**config.mk**
```make
export PLATFORM = ihp-sg13g2
export DESIGN_NAME = generation_scheduler
export DESIGN_NICKNAME = d
export VERILOG_FILES = /design/src/rtl/generation_scheduler.sv
export SDC_FILE = /design/constraint.sdc
export NUM_CORES = 1
export LEC_CHECK = 0
export BUFFER_PORTS_ARGS = -buffer_cell sg13g2_buf_4
export CORE_ASPECT_RATIO = 1.1
export CORE_MARGIN = 30
export CORE_UTILIZATION = 50
export DETAILED_ROUTE_END_ITERATION = 12
export GPL_ROUTABILITY_DRIVEN = 1
export HOLD_SLACK_MARGIN = 0.02
export PLACE_DENSITY = 0.87
export SYNTH_ARGS = -nofsm -noshare
export SYNTH_HDL_FRONTEND = slang
export SYNTH_SLANG_ARGS = --single-unit
```
**constraint.sdc**
```tcl
create_clock -name clk -period 1.5 [get_ports clk]
set_input_delay 0.225 -clock clk [delete_from_list [all_inputs] [get_ports clk]]
set_output_delay 0.225 -clock clk [all_outputs]
set_load 0.02 [all_outputs]
```
**src/rtl/generation_scheduler.sv**
```systemverilog
// Game-of-Life generation sequencer: fetches Y_SIZE rows, counts Y_SIZE result writes,
// then flips the ping-pong bank select on the next video frame boundary.
module generation_scheduler #(
   parameter int Y_SIZE  = 720,
   parameter int Y_WIDTH = 10,
   parameter int GEN_W   = 16
) (
   input  logic               clk,
   input  logic               rst,
   input  logic               run,
   input  logic               step,
   input  logic               frame_end,
   input  logic               fetch_ready,
   output logic               fetch_valid,
   output logic [Y_WIDTH-1:0] fetch_addr,
   input  logic               result_valid,
   output logic [Y_WIDTH-1:0] write_addr,
   output logic               write_en,
   output logic               mode,
   output logic               busy,
   output logic [GEN_W-1:0]   gen_count,
   output logic               overrun
);
   localparam logic [1:0] IDLE      = 2'd0;
   localparam logic [1:0] FETCH     = 2'd1;
   localparam logic [1:0] DRAIN     = 2'd2;
   localparam logic [1:0] WAIT_SWAP = 2'd3;

   localparam logic [Y_WIDTH-1:0] LAST_ROW = Y_WIDTH'(Y_SIZE - 1);

   logic [1:0]         state;
   logic [Y_WIDTH-1:0] fetch_cnt;
   logic [Y_WIDTH-1:0] write_cnt;
   logic               write_done;
   logic               write_window;
   logic               accept;
   logic               last_fetch;
   logic               last_write;

   // write_done covers the case where all results land before the last fetch is accepted
   assign write_window = ((state == FETCH) || (state == DRAIN)) && !write_done;
   assign write_en     = result_valid && write_window;
   assign fetch_valid  = (state == FETCH);
   assign accept       = fetch_valid && fetch_ready;
   assign last_fetch   = accept && (fetch_cnt == LAST_ROW);
   assign last_write   = write_en && (write_cnt == LAST_ROW);
   assign fetch_addr   = fetch_cnt;
   assign write_addr   = write_cnt;
   assign busy         = (state != IDLE);

   always_ff @(posedge clk) begin
      if (rst) begin
         state      <= IDLE;
         fetch_cnt  <= '0;
         write_cnt  <= '0;
         write_done <= 1'b0;
         mode       <= 1'b0;
         gen_count  <= '0;
         overrun    <= 1'b0;
      end else begin
         if (result_valid && !write_window)
            overrun <= 1'b1;
         if (accept)
            fetch_cnt <= fetch_cnt + 1'b1;
         if (write_en)
            write_cnt <= write_cnt + 1'b1;

         case (state)
            IDLE: begin
               fetch_cnt  <= '0;
               write_cnt  <= '0;
               write_done <= 1'b0;
               if (run || step)
                  state <= FETCH;
            end
            FETCH: begin
               if (last_write)
                  write_done <= 1'b1;
               if (last_fetch)
                  state <= (write_done || last_write) ? WAIT_SWAP : DRAIN;
            end
            DRAIN: begin
               if (last_write)
                  state <= WAIT_SWAP;
            end
            WAIT_SWAP: begin
               // the bank select only moves here, so the read bank stays put for a whole frame
               if (frame_end) begin
                  mode      <= ~mode;
                  gen_count <= gen_count + 1'b1;
                  state     <= IDLE;
               end
            end
            default: state <= IDLE;
         endcase
      end
   end
endmodule

```
==> summary.md, run 1 <==
| Metric | Value |
|---|---|
| Fmax | `767 MHz` |
| Crit start category | `flip-flop` |
| Clock Skews | `0.00467 ns` |
| Clock network latency to the later pin of the worst-skew pair | `0.22 ns` |
| Fin crit period | `1.30 ns` |
| Rel. slew slack | `88.8%` |
| I/O Pins | `48` |
| Vias post-DR | `1783` |
| PostCTS Resize Cnt | `0` |
| Slowest CP cell | `dfrbpq_1` |
| Worst r2r path cells | `5` |
| HP Class | `input pin to flip-flop` |
| Clock Path Buffers | `2` |
| Metal2 Track Usage GR | `13.3%` |
| Die area | `21900 sq um` |
| Commonest non-fill, non-tap cells in the layout | `buf_4, dfrbpq_1, tiehi` |
| I/O Buffers | `47` |
| DRC | `0` |
| Endpoints failing hold | `0` |
| Synth Instances | `230` |
| Final nets | `337` |
| Fill count | `385` |
| Critical-path cell list | `xnor2_1 -> nor3_1 -> buf_4` |
| Worst R2R Start | `state[0]` |
| Placer Congestion | `0.528` |
| DRT iter0 DRCs | `79` |
| Rows | `24` |
| Crit. Startpoint | `state[0]` |
| Antenna-violating nets left | `0` |
| Core area | `7580 sq um` |
| Setup-failing EPs final | `0` |
| Max IR drop VDD | `0.00274 V` |
| Slew Limit Fails | `0` |
| CTS root buffer | `buf_4` |
| Final setup TNS | `0 ns` |
| CTS buffer count | `9` |
| Routed wire length | `7.53 mm` |
| RSZ-0062 raised after global routing | `false` |
| Die Height | `152 um` |
| Crit-path max FO | `8` |
| Worst reg2reg endpoint | `write_addr[8]` |
| Commonest non-fill, non-tap cell in the layout | `buf_4` |
| ANT cells | `0` |
| Grt ovf | `0` |
| Final period utilization | `86.9%` |
| Top-area cell type share of the netlist area | `51.8%` |
| Critical path class | `flip-flop to primary output` |
| Die width | `144 um` |
| Max-fanout violation count | `0` |
| Outcome | `finished clean` |
| Metal3 track demand over resource | `6.89%` |
| Seq/Total Area, Yosys | `51.8%` |
| FF-to-FF setup slack | `0.24 ns` |
| Area growth syn-to-layout | `29.1%` |
| WL per Instance | `22.5 um` |
| Crit. End Element | `primary output` |
| Number of synthesis warnings | `1` |
| Distinct cells, synth | `31` |
| GRT Total Usage | `4.90%` |
| Finished Cell Area | `5010 sq um` |
| Number of max-cap violations | `0` |
| Power Density | `407 nW/um^2` |
| Worst Setup EP | `write_en` |
| CTS tree | `built` |
| LEAKAGE | `0.186 uW` |
| Pin count of the biggest net entering global routing | `9` |
| Metal4 GRT Util | `0%` |
| CP max stage delay | `0.26 ns` |
| Layout cell share with drive strength beyond 1 | `17.9%` |
| Tap Cells | `0` |
| Synth top area cells | `dfrbpq_1, xnor2_1, nor2_1, nand2_1, a21oi_1` |
| Vias in the first global route | `1814` |
| Post-CTS setup buffer count | `0` |
| H-tree Lvls | `3` |
| Global-route wire length before repair | `11.9 mm` |
| Initial DRT Pass Iterations | `4` |
| Antenna violations before repair | `0` |
| GRT busiest layer | `Metal2` |
| Post-synthesis area per instance | `16.9 sq um` |
| Initial core utilization | `51.2%` |
| Crit path DAT | `1.08 ns` |
| Clock Sinks | `41` |
| Post-synth top area cell | `dfrbpq_1` |
| CTS Hold Bufs | `0` |
| Slew @ Worst Pin | `0.280 ns` |
| Vias per cell | `5.32` |
| Hpwl dp | `6.19 mm` |
| FF+latch count, synth | `41` |
| Worst Path Required | `1.27 ns` |
| Placed inst area | `4840 sq um` |
| Clock Pin Slew Worst Setup and Hold Paths | `0.04 ns` |
| Area of the mapped netlist | `3880 sq um` |
[per-layer routing]
metal	wire length, um	up-vias	part of all wire [%]
Metal5	17	-	0.23
Metal4	181	2	2.4
Metal3	3010	23	40
Metal2	4320	777	57
Metal1	-	981	-
[critical path: cells and delay by family (launching register included)]
family / cells / cell delay (ns)
simple gates: 1 / 0.20
xor+xnor: 1 / 0.23
flops: 1 / 0.26
buf+inv: 1 / 0.17
[cell type report]
cell class | instances | area, sq um | area share, %
repair buffers | 60 | 777 | 15.5
tie cells | 41 | 298 | 5.94
clock inverters | 7 | 38.1 | 0.761
multi-input cells | 165 | 1690 | 33.8
inverters | 12 | 65.3 | 1.30
clock buffers | 9 | 131 | 2.61
flip-flops and latches | 41 | 2010 | 40.1
[sequential cells by signal (all words and copies together) (netlist names)]
name,count
state,2
mode,1
write_done,1
overrun,1
write_addr,10
gen_count,16
fetch_addr,10
[metrics by stage]
step	hold WS (ns)	util (%)	std cells	power [uW]	setup slack, ns
final	0.234	66.1	335	2040	0.196
after global routing	0.204	66.1	335	2100	0.0988
after CTS	0.213	66.1	335	2050	0.174
after detailed placement	0.287	63.9	319	1570	0.245
after global placement	0.286	63.9	319	1570	0.300
after floorplan	0.303	-	270	1540	0.315
[how the worst min path moves through the flow]
stage,startpoint,end,slack (ns),cells past startpoint
floorplan,write_done,write_done,0.30,2
global placement,overrun,overrun,0.29,2
detailed placement,overrun,overrun,0.29,2
CTS,result_valid,overrun,0.21,3
global route,result_valid,overrun,0.20,3
finish,result_valid,overrun,0.23,3
[cell families (layout without fill, tap and decap cells)]
| kind of cell | count (synthesis) | in the layout | share of synthesized area [%] |
|---|---|---|---|
| muxes | 3 | 3 | 1.40 |
| other | 1 | 41 | 0.187 |
| AOI/OAI and AO/OA | 28 | 28 | 6.83 |
| and+or+nand+nor | 110 | 110 | 26.4 |
| xor gates and xnor gates | 24 | 24 | 8.98 |
| buffers and inverters | 23 | 88 | 4.44 |
| DFF | 41 | 41 | 51.8 |
[synth_stat cells]
master / instances
or2_1: 3
nand3_1: 5
and2_1: 3
nand3b_1: 3
nand2b_1: 4
buf_8: 1
or4_1: 5
a21o_1: 1
buf_1: 7
tiehi: 1
a21oi_2: 1
inv_1: 12
or3_2: 2
nor2b_1: 5
or2_2: 1
a21oi_1: 13
nand2_1: 17
nor4_1: 9
or3_1: 6
xnor2_1: 19
buf_4: 1
and3_1: 1
xor2_1: 5
a22oi_1: 1
nor2_1: 28
nand4_1: 8
dfrbpq_1: 41
mux2_1: 3
buf_2: 2
o21ai_1: 12
nor3_1: 10
[power by group]
part | internal (uW) | switching (uW) | total [uW]
clock network | 234 | 246 | 481
logic | 26.1 | 45.1 | 71.2
registers | 1480 | 4.00 | 1480
Note: power is estimated with default switching activity, not from simulation.
==> run 2, diff against run 1 <==
--- a/config.mk
+++ b/config.mk
@@ -12,7 +12,7 @@
 export DETAILED_ROUTE_END_ITERATION = 12
 export GPL_ROUTABILITY_DRIVEN = 1
 export HOLD_SLACK_MARGIN = 0.02
-export PLACE_DENSITY = 0.87
+export PLACE_DENSITY = 0.73
 export SYNTH_ARGS = -nofsm -noshare
 export SYNTH_HDL_FRONTEND = slang
 export SYNTH_SLANG_ARGS = --single-unit
==> run 2 against run 1 <==
Net effect: total power rose by 0.18%; largest power group unchanged; final area unchanged; global-route usage down 0.19 points; flip-flop and latch count stayed put; maximum frequency is 0.50% higher.
==> summary.md, run 2 (synthesized netlist as in run 1, its figures left out) <==
| Metric | Value |
|---|---|
| Outcome | `finished clean` |
| DRC | `0 (unchanged)` |
| Final setup TNS | `0 ns (unchanged)` |
| Clock network latency to the later pin of the worst-skew pair | `0.23 ns (about the same)` |
| Fmax | `771 MHz (+0.50%)` |
| Crit. Startpoint | `state[0]` |
| Crit. End Element | `primary output` |
| Hpwl dp | `5.93 mm (-4.2%)` |
| Routed wire length | `7.27 mm (-3.5%)` |
| ANT cells | `0 (unchanged)` |
| DRT iter0 DRCs | `126 (+59%)` |
| Area growth syn-to-layout | `29.1% (unchanged)` |
| GRT busiest layer | `Metal2` |
| Slew @ Worst Pin | `0.380 ns (+0.101 ns)` |
| Number of max-cap violations | `0 (unchanged)` |
| Slew Limit Fails | `0 (unchanged)` |
| Clock Pin Slew Worst Setup and Hold Paths | `0.04 ns (about the same)` |
| I/O Pins | `48 (unchanged)` |
| Die Height | `152 um (unchanged)` |
| Commonest non-fill, non-tap cell in the layout | `buf_4` |
| Largest Register | `gen_count` |
| HP Class | `input pin to flip-flop` |
| Layout Utilization | `66.1% (unchanged)` |
| Metal3 track demand over resource | `6.71% (-0.18 points)` |
| Crit-path max FO | `8 (unchanged)` |
| Pin count of the biggest net entering global routing | `9 (unchanged)` |
| Metal4 GRT Util | `0% (unchanged)` |
| Worst r2r path cells | `5 (unchanged)` |
| Initial DRT Pass Iterations | `4 (unchanged)` |
| Fin crit period | `1.30 ns (-0.00653 ns)` |
| Worst Path Required | `1.27 ns (about the same)` |
| Crit path DAT | `1.07 ns (about the same)` |
| Antenna violations before repair | `0 (unchanged)` |
| Tap Cells | `0 (unchanged)` |
| Pre-CTS setup slack | `0.255 ns (+0.0105 ns)` |
| Commonest non-fill, non-tap cells in the layout | `buf_4, dfrbpq_1, tiehi` |
| Worst reg2reg endpoint | `write_addr[9]` |
| Vias per cell | `5.22 (-1.9%)` |
| Layout cell share with drive strength beyond 1 | `18.3% (+0.35 points)` |
| Post-CTS setup buffer count | `0 (unchanged)` |
| Endpoints failing hold | `0 (unchanged)` |
| Die area | `21900 sq um (unchanged)` |
| CTS buffer count | `9 (unchanged)` |
| Antenna-violating nets left | `0 (unchanged)` |
| WL per Instance | `21.8 um (-3.2%)` |
| CTS tree | `built` |
| Rows | `24 (unchanged)` |
| Final period utilization | `86.5% (-0.44 points)` |
| LEAKAGE | `0.182 uW (-2.3%)` |
| Rel. slew slack | `84.8% (-4.0 points)` |
| Worst Setup EP | `write_en` |
| Grt ovf | `0 (unchanged)` |
| Metal2 Track Usage GR | `12.7% (-0.63 points)` |
| Crit start category | `flip-flop` |
| FF-to-FF setup slack | `0.23 ns (about the same)` |
| Final nets | `336 (-0.30%)` |
| Worst R2R Start | `state[0]` |
| Initial core utilization | `51.2% (unchanged)` |
| Vias post-DR | `1744 (-2.2%)` |
| Max-fanout violation count | `0 (unchanged)` |
| Power Density | `407 nW/um^2 (+0.18%)` |
| Max reg flops | `16 (unchanged)` |
| Die width | `144 um (unchanged)` |
| I/O Buffers | `47 (unchanged)` |
| Final worst slack | `0.202 ns (+0.00653 ns)` |
| Vias in the first global route | `1779 (-1.9%)` |
| Setup-failing EPs final | `0 (unchanged)` |
| Critical path class | `flip-flop to primary output` |
| Placer Congestion | `0.521 (-1.3%)` |
| Clock Skews | `0.00183 ns (-0.00284 ns)` |
| H-tree Lvls | `3 (unchanged)` |
| Clock Path Buffers | `2 (unchanged)` |
| CTS root buffer | `buf_4` |
| Core area | `7580 sq um (unchanged)` |
| GRT Total Usage | `4.71% (-0.19 points)` |
| RSZ-0062 raised after global routing | `false` |
| Clock Sinks | `41 (unchanged)` |
| Global-route wire length before repair | `11.4 mm (-4.8%)` |
| Max IR drop VDD | `0.00299 V (+9.0%)` |
-- run 2: cell types whose count changed in the layout (fill, tap and decap cells not counted) --
cell,delta
nor3_1,-1
buf_1,-1
nor3_2,+1
-- run 2: metal layers --
| metal | wire, um | vias up |
|---|---|---|
| Metal1 | - | 977 |
| Metal2 | 4160 | 746 |
| Metal3 | 3020 | 21 |
| Metal4 | 79 | 0 |
| Metal5 | 0 | - |
-- run 2: cell type report --
type / instances / area [sq um]
timing repair buffer: 59 / 769
multi-input combinational: 165 / 1700
clock buffer: 9 / 131
inverter: 12 / 65.3
tie: 41 / 298
clock inverter: 7 / 38.1
sequential: 41 / 2010
fill: 394 / 2570
-- run 2: what timing repair did --
action | CTS | global route
endpoints found under the setup margin | 0 | 1
hold endpoints to repair | 0 | 0
gates resized for setup | 0 | 1
hold buffers | 0 | 0
-- run 2: worst max-delay path, stage by stage, from the launching register on --
cell,delay [ns]
dfrbpq_1,0.26
xnor2_1,0.20
buf_1,0.14
nor3_2,0.12
buf_4,0.14
-- run 2: power breakdown --
part | total, uW | internal, uW | switching, uW
clock network | 484 | 234 | 250
logic | 71.8 | 26.4 | 45.4
registers | 1480 | 1480 | 3.72
total | 2040 | 1740 | 299
-- run 2: metrics by stage --
step	hold slack, ns	cells	cell area (sq um)	total power (uW)
2_1_floorplan	0.303	270	4170	1540
3_3_place_gp	0.284	318	4830	1570
4_1_cts	0.137	334	5000	2060
6_report	0.146	334	5010	2040
3_5_place_dp	0.291	318	4830	1570
5_1_grt	0.122	334	5010	2110
-- run 2: worst min-delay path by stage --
stage / from / end / slack [ns] / depth (start not counted)
CTS: rst / gen_count[13] / 0.14 / 2
floorplan: write_done / write_done / 0.30 / 2
global placement: overrun / overrun / 0.28 / 2
detailed placement: overrun / overrun / 0.29 / 2
global route: rst / gen_count[13] / 0.12 / 2
finish: rst / gen_count[13] / 0.15 / 2
==> run 3, diff against run 2 <==
--- a/config.mk
+++ b/config.mk
@@ -13,6 +13,7 @@
 export GPL_ROUTABILITY_DRIVEN = 1
 export HOLD_SLACK_MARGIN = 0.02
 export PLACE_DENSITY = 0.73
+export RECOVER_POWER = 100
 export SYNTH_ARGS = -nofsm -noshare
 export SYNTH_HDL_FRONTEND = slang
 export SYNTH_SLANG_ARGS = --single-unit
==> run 3 against run 2 <==
Net effect: non-clock buffer count did not move; clock power barely moved; critical path type unchanged; clock-buffer cell count did not move; clock skew barely moved; sequential share of layout area rose by 2.5 points; setup slack got worse by 0.010 ns; hold slack got worse by 0.0013 ns; largest cell class unchanged; combinational power fell by 7.7%; maximum frequency fell by 0.78%; die area did not move.
==> summary.md, run 3 (synthesized netlist as in run 1, its figures left out) <==
| Metric | Value |
|---|---|
| Largest Register | `gen_count` |
| Crit-path max FO | `8 (unchanged)` |
| Worst Path Required | `1.27 ns (about the same)` |
| Commonest non-fill, non-tap cell in the layout | `buf_1` |
| DRT iter0 DRCs | `124 (-1.6%)` |
| FF-to-FF setup slack | `0.23 ns (about the same)` |
| H-tree Lvls | `3 (unchanged)` |
| Placer Congestion | `0.521 (unchanged)` |
| Final setup TNS | `0 ns (unchanged)` |
| Fmax | `765 MHz (-0.78%)` |
| Slew Limit Fails | `0 (unchanged)` |
| Hold slack | `0.144 ns (-0.00128 ns)` |
| Max IR drop VDD | `0.00590 V (+97%)` |
| Final worst slack | `0.192 ns (-0.0102 ns)` |
| Multi-input logic area | `1700 sq um (unchanged)` |
| Outcome | `finished clean` |
| RSZ-0062 raised after global routing | `false` |
| Vias in the first global route | `1779 (unchanged)` |
| Max Used Layer | `Metal4` |
| Rows | `24 (unchanged)` |
| Clock Path Buffers | `2 (unchanged)` |
| Tap Cells | `0 (unchanged)` |
| Setup-failing EPs final | `0 (unchanged)` |
| Clock Skews | `0.00192 ns (+0.0000949 ns)` |
| Pre-CTS setup slack | `0.255 ns (unchanged)` |
| Die width | `144 um (unchanged)` |
| Max-fanout violation count | `0 (unchanged)` |
| CTS buffer count | `9 (unchanged)` |
| Die area | `21900 sq um (unchanged)` |
| Power Density | `432 nW/um^2 (+6.1%)` |
| Hpwl dp | `5.93 mm (unchanged)` |
| Fin cells | `334 (unchanged)` |
| Final period utilization | `87.2% (+0.68 points)` |
| Layout cell share with drive strength beyond 1 | `5.99% (-12 points)` |
| I/O Buffers | `47 (unchanged)` |
| Post-CTS setup buffer count | `0 (unchanged)` |
| Metal3 WL | `3.06 mm (+1.2%)` |
| Initial core utilization | `51.2% (unchanged)` |
| Antenna violations before repair | `0 (unchanged)` |
| Global-route wire length before repair | `11.4 mm (unchanged)` |
| Rel. slew slack | `84.8% (about the same)` |
| Endpoints failing hold | `0 (unchanged)` |
| Final nets | `336 (unchanged)` |
| Clock Pin Slew Worst Setup and Hold Paths | `0.04 ns (about the same)` |
| Pin count of the biggest net entering global routing | `9 (unchanged)` |
| Metal4 wire len | `83 um (+5.1%)` |
| Commonest non-fill, non-tap cells in the layout | `buf_1, dfrbpq_1, tiehi` |
| Core area | `7580 sq um (unchanged)` |
| Area growth syn-to-layout | `21.4%` |
| Design Power | `2040 uW (-0.23%)` |
| GRT Total Usage | `4.71% (unchanged)` |
| DRC | `0 (unchanged)` |
| Initial DRT Pass Iterations | `4 (unchanged)` |
| Die Height | `152 um (unchanged)` |
| Grt ovf | `0 (unchanged)` |
| Crit path DAT | `1.08 ns (about the same)` |
| Antenna-violating nets left | `0 (unchanged)` |
| Clock Sinks | `41 (unchanged)` |
| Fill count | `433 (+9.9%)` |
| Routed wire length | `7.30 mm (+0.39%)` |
| Max reg flops | `16 (unchanged)` |
| LEAKAGE | `0.188 uW (+3.1%)` |
| ANT cells | `0 (unchanged)` |
| Crit. End Element | `primary output` |
| Slew @ Worst Pin | `0.381 ns (+0.000174 ns)` |
| Critical path class | `flip-flop to primary output` |
| # placed instances | `318 (unchanged)` |
| Vias post-DR | `1740 (-0.23%)` |
| CTS tree | `built` |
| Number of max-cap violations | `0 (unchanged)` |
| Metal2 wire length | `4.15 mm (-0.29%)` |
| Vias per cell | `5.21 (-0.23%)` |
| Fin crit period | `1.31 ns (+0.0102 ns)` |
| WL per Instance | `21.8 um (+0.39%)` |
| HP Class | `input pin to flip-flop` |
| Clock network latency to the later pin of the worst-skew pair | `0.22 ns (about the same)` |
| Storage element area | `2010 sq um (unchanged)` |
| I/O Pins | `48 (unchanged)` |
| CTS root buffer | `buf_4` |
| Crit start category | `flip-flop` |
## run 3: cell count changes in the layout (fill, tap and decap cells not counted)
cell,delta
buf_1,+41
buf_4,-41
## run 3: per-stage QoR
| step | instance area [sq um] | util (%) |
|---|---|---|
| after floorplan | 4170 | - |
| after global placement | 4830 | 63.8 |
| after detailed placement | 4830 | 63.8 |
| after CTS | 5000 | 66.0 |
| after global routing | 4710 | 62.2 |
| final | 4710 | 62.2 |
## run 3: repair_timing
action                     4_1_cts  5_1_grt
hold buffers                     0        0
gates resized for setup          0        1
setup endpoints to repair        0        1
## run 3: final timing paths
path / startpoint / cells past startpoint / end
worst max-delay path: state[0] / 4 / write_en
worst min register to register: overrun / 2 / overrun
worst min-delay path: rst / 2 / gen_count[13]
worst max register to register: state[0] / 5 / write_addr[9]
## run 3: per-layer routing
metal   up-vias  GRT usage [%]
Metal5        -              0
Metal4        0              0
Metal3       19           6.71
Metal2      744           12.7
Metal1      977              -
## run 3: final cells by class
cell class                 instances  area share (%)
clock buffer                       9            2.77
inverter                          12            1.39
tie                               41            6.32
timing repair buffer              59            10.0
multi-input combinational        165            36.1
sequential                        41            42.6
clock inverter                     7           0.809
## run 3: critical path, cell delays in order (launching register included)
cell	delay [ns]
dfrbpq_1	0.26
xnor2_1	0.20
buf_1	0.14
nor3_2	0.11
buf_1	0.16
## run 3: report_power, final
part | internal, uW | switching (uW)
sequential | 1480 | 3.61
clock | 234 | 251
combinational | 21.1 | 45.2
total | 1740 | 300
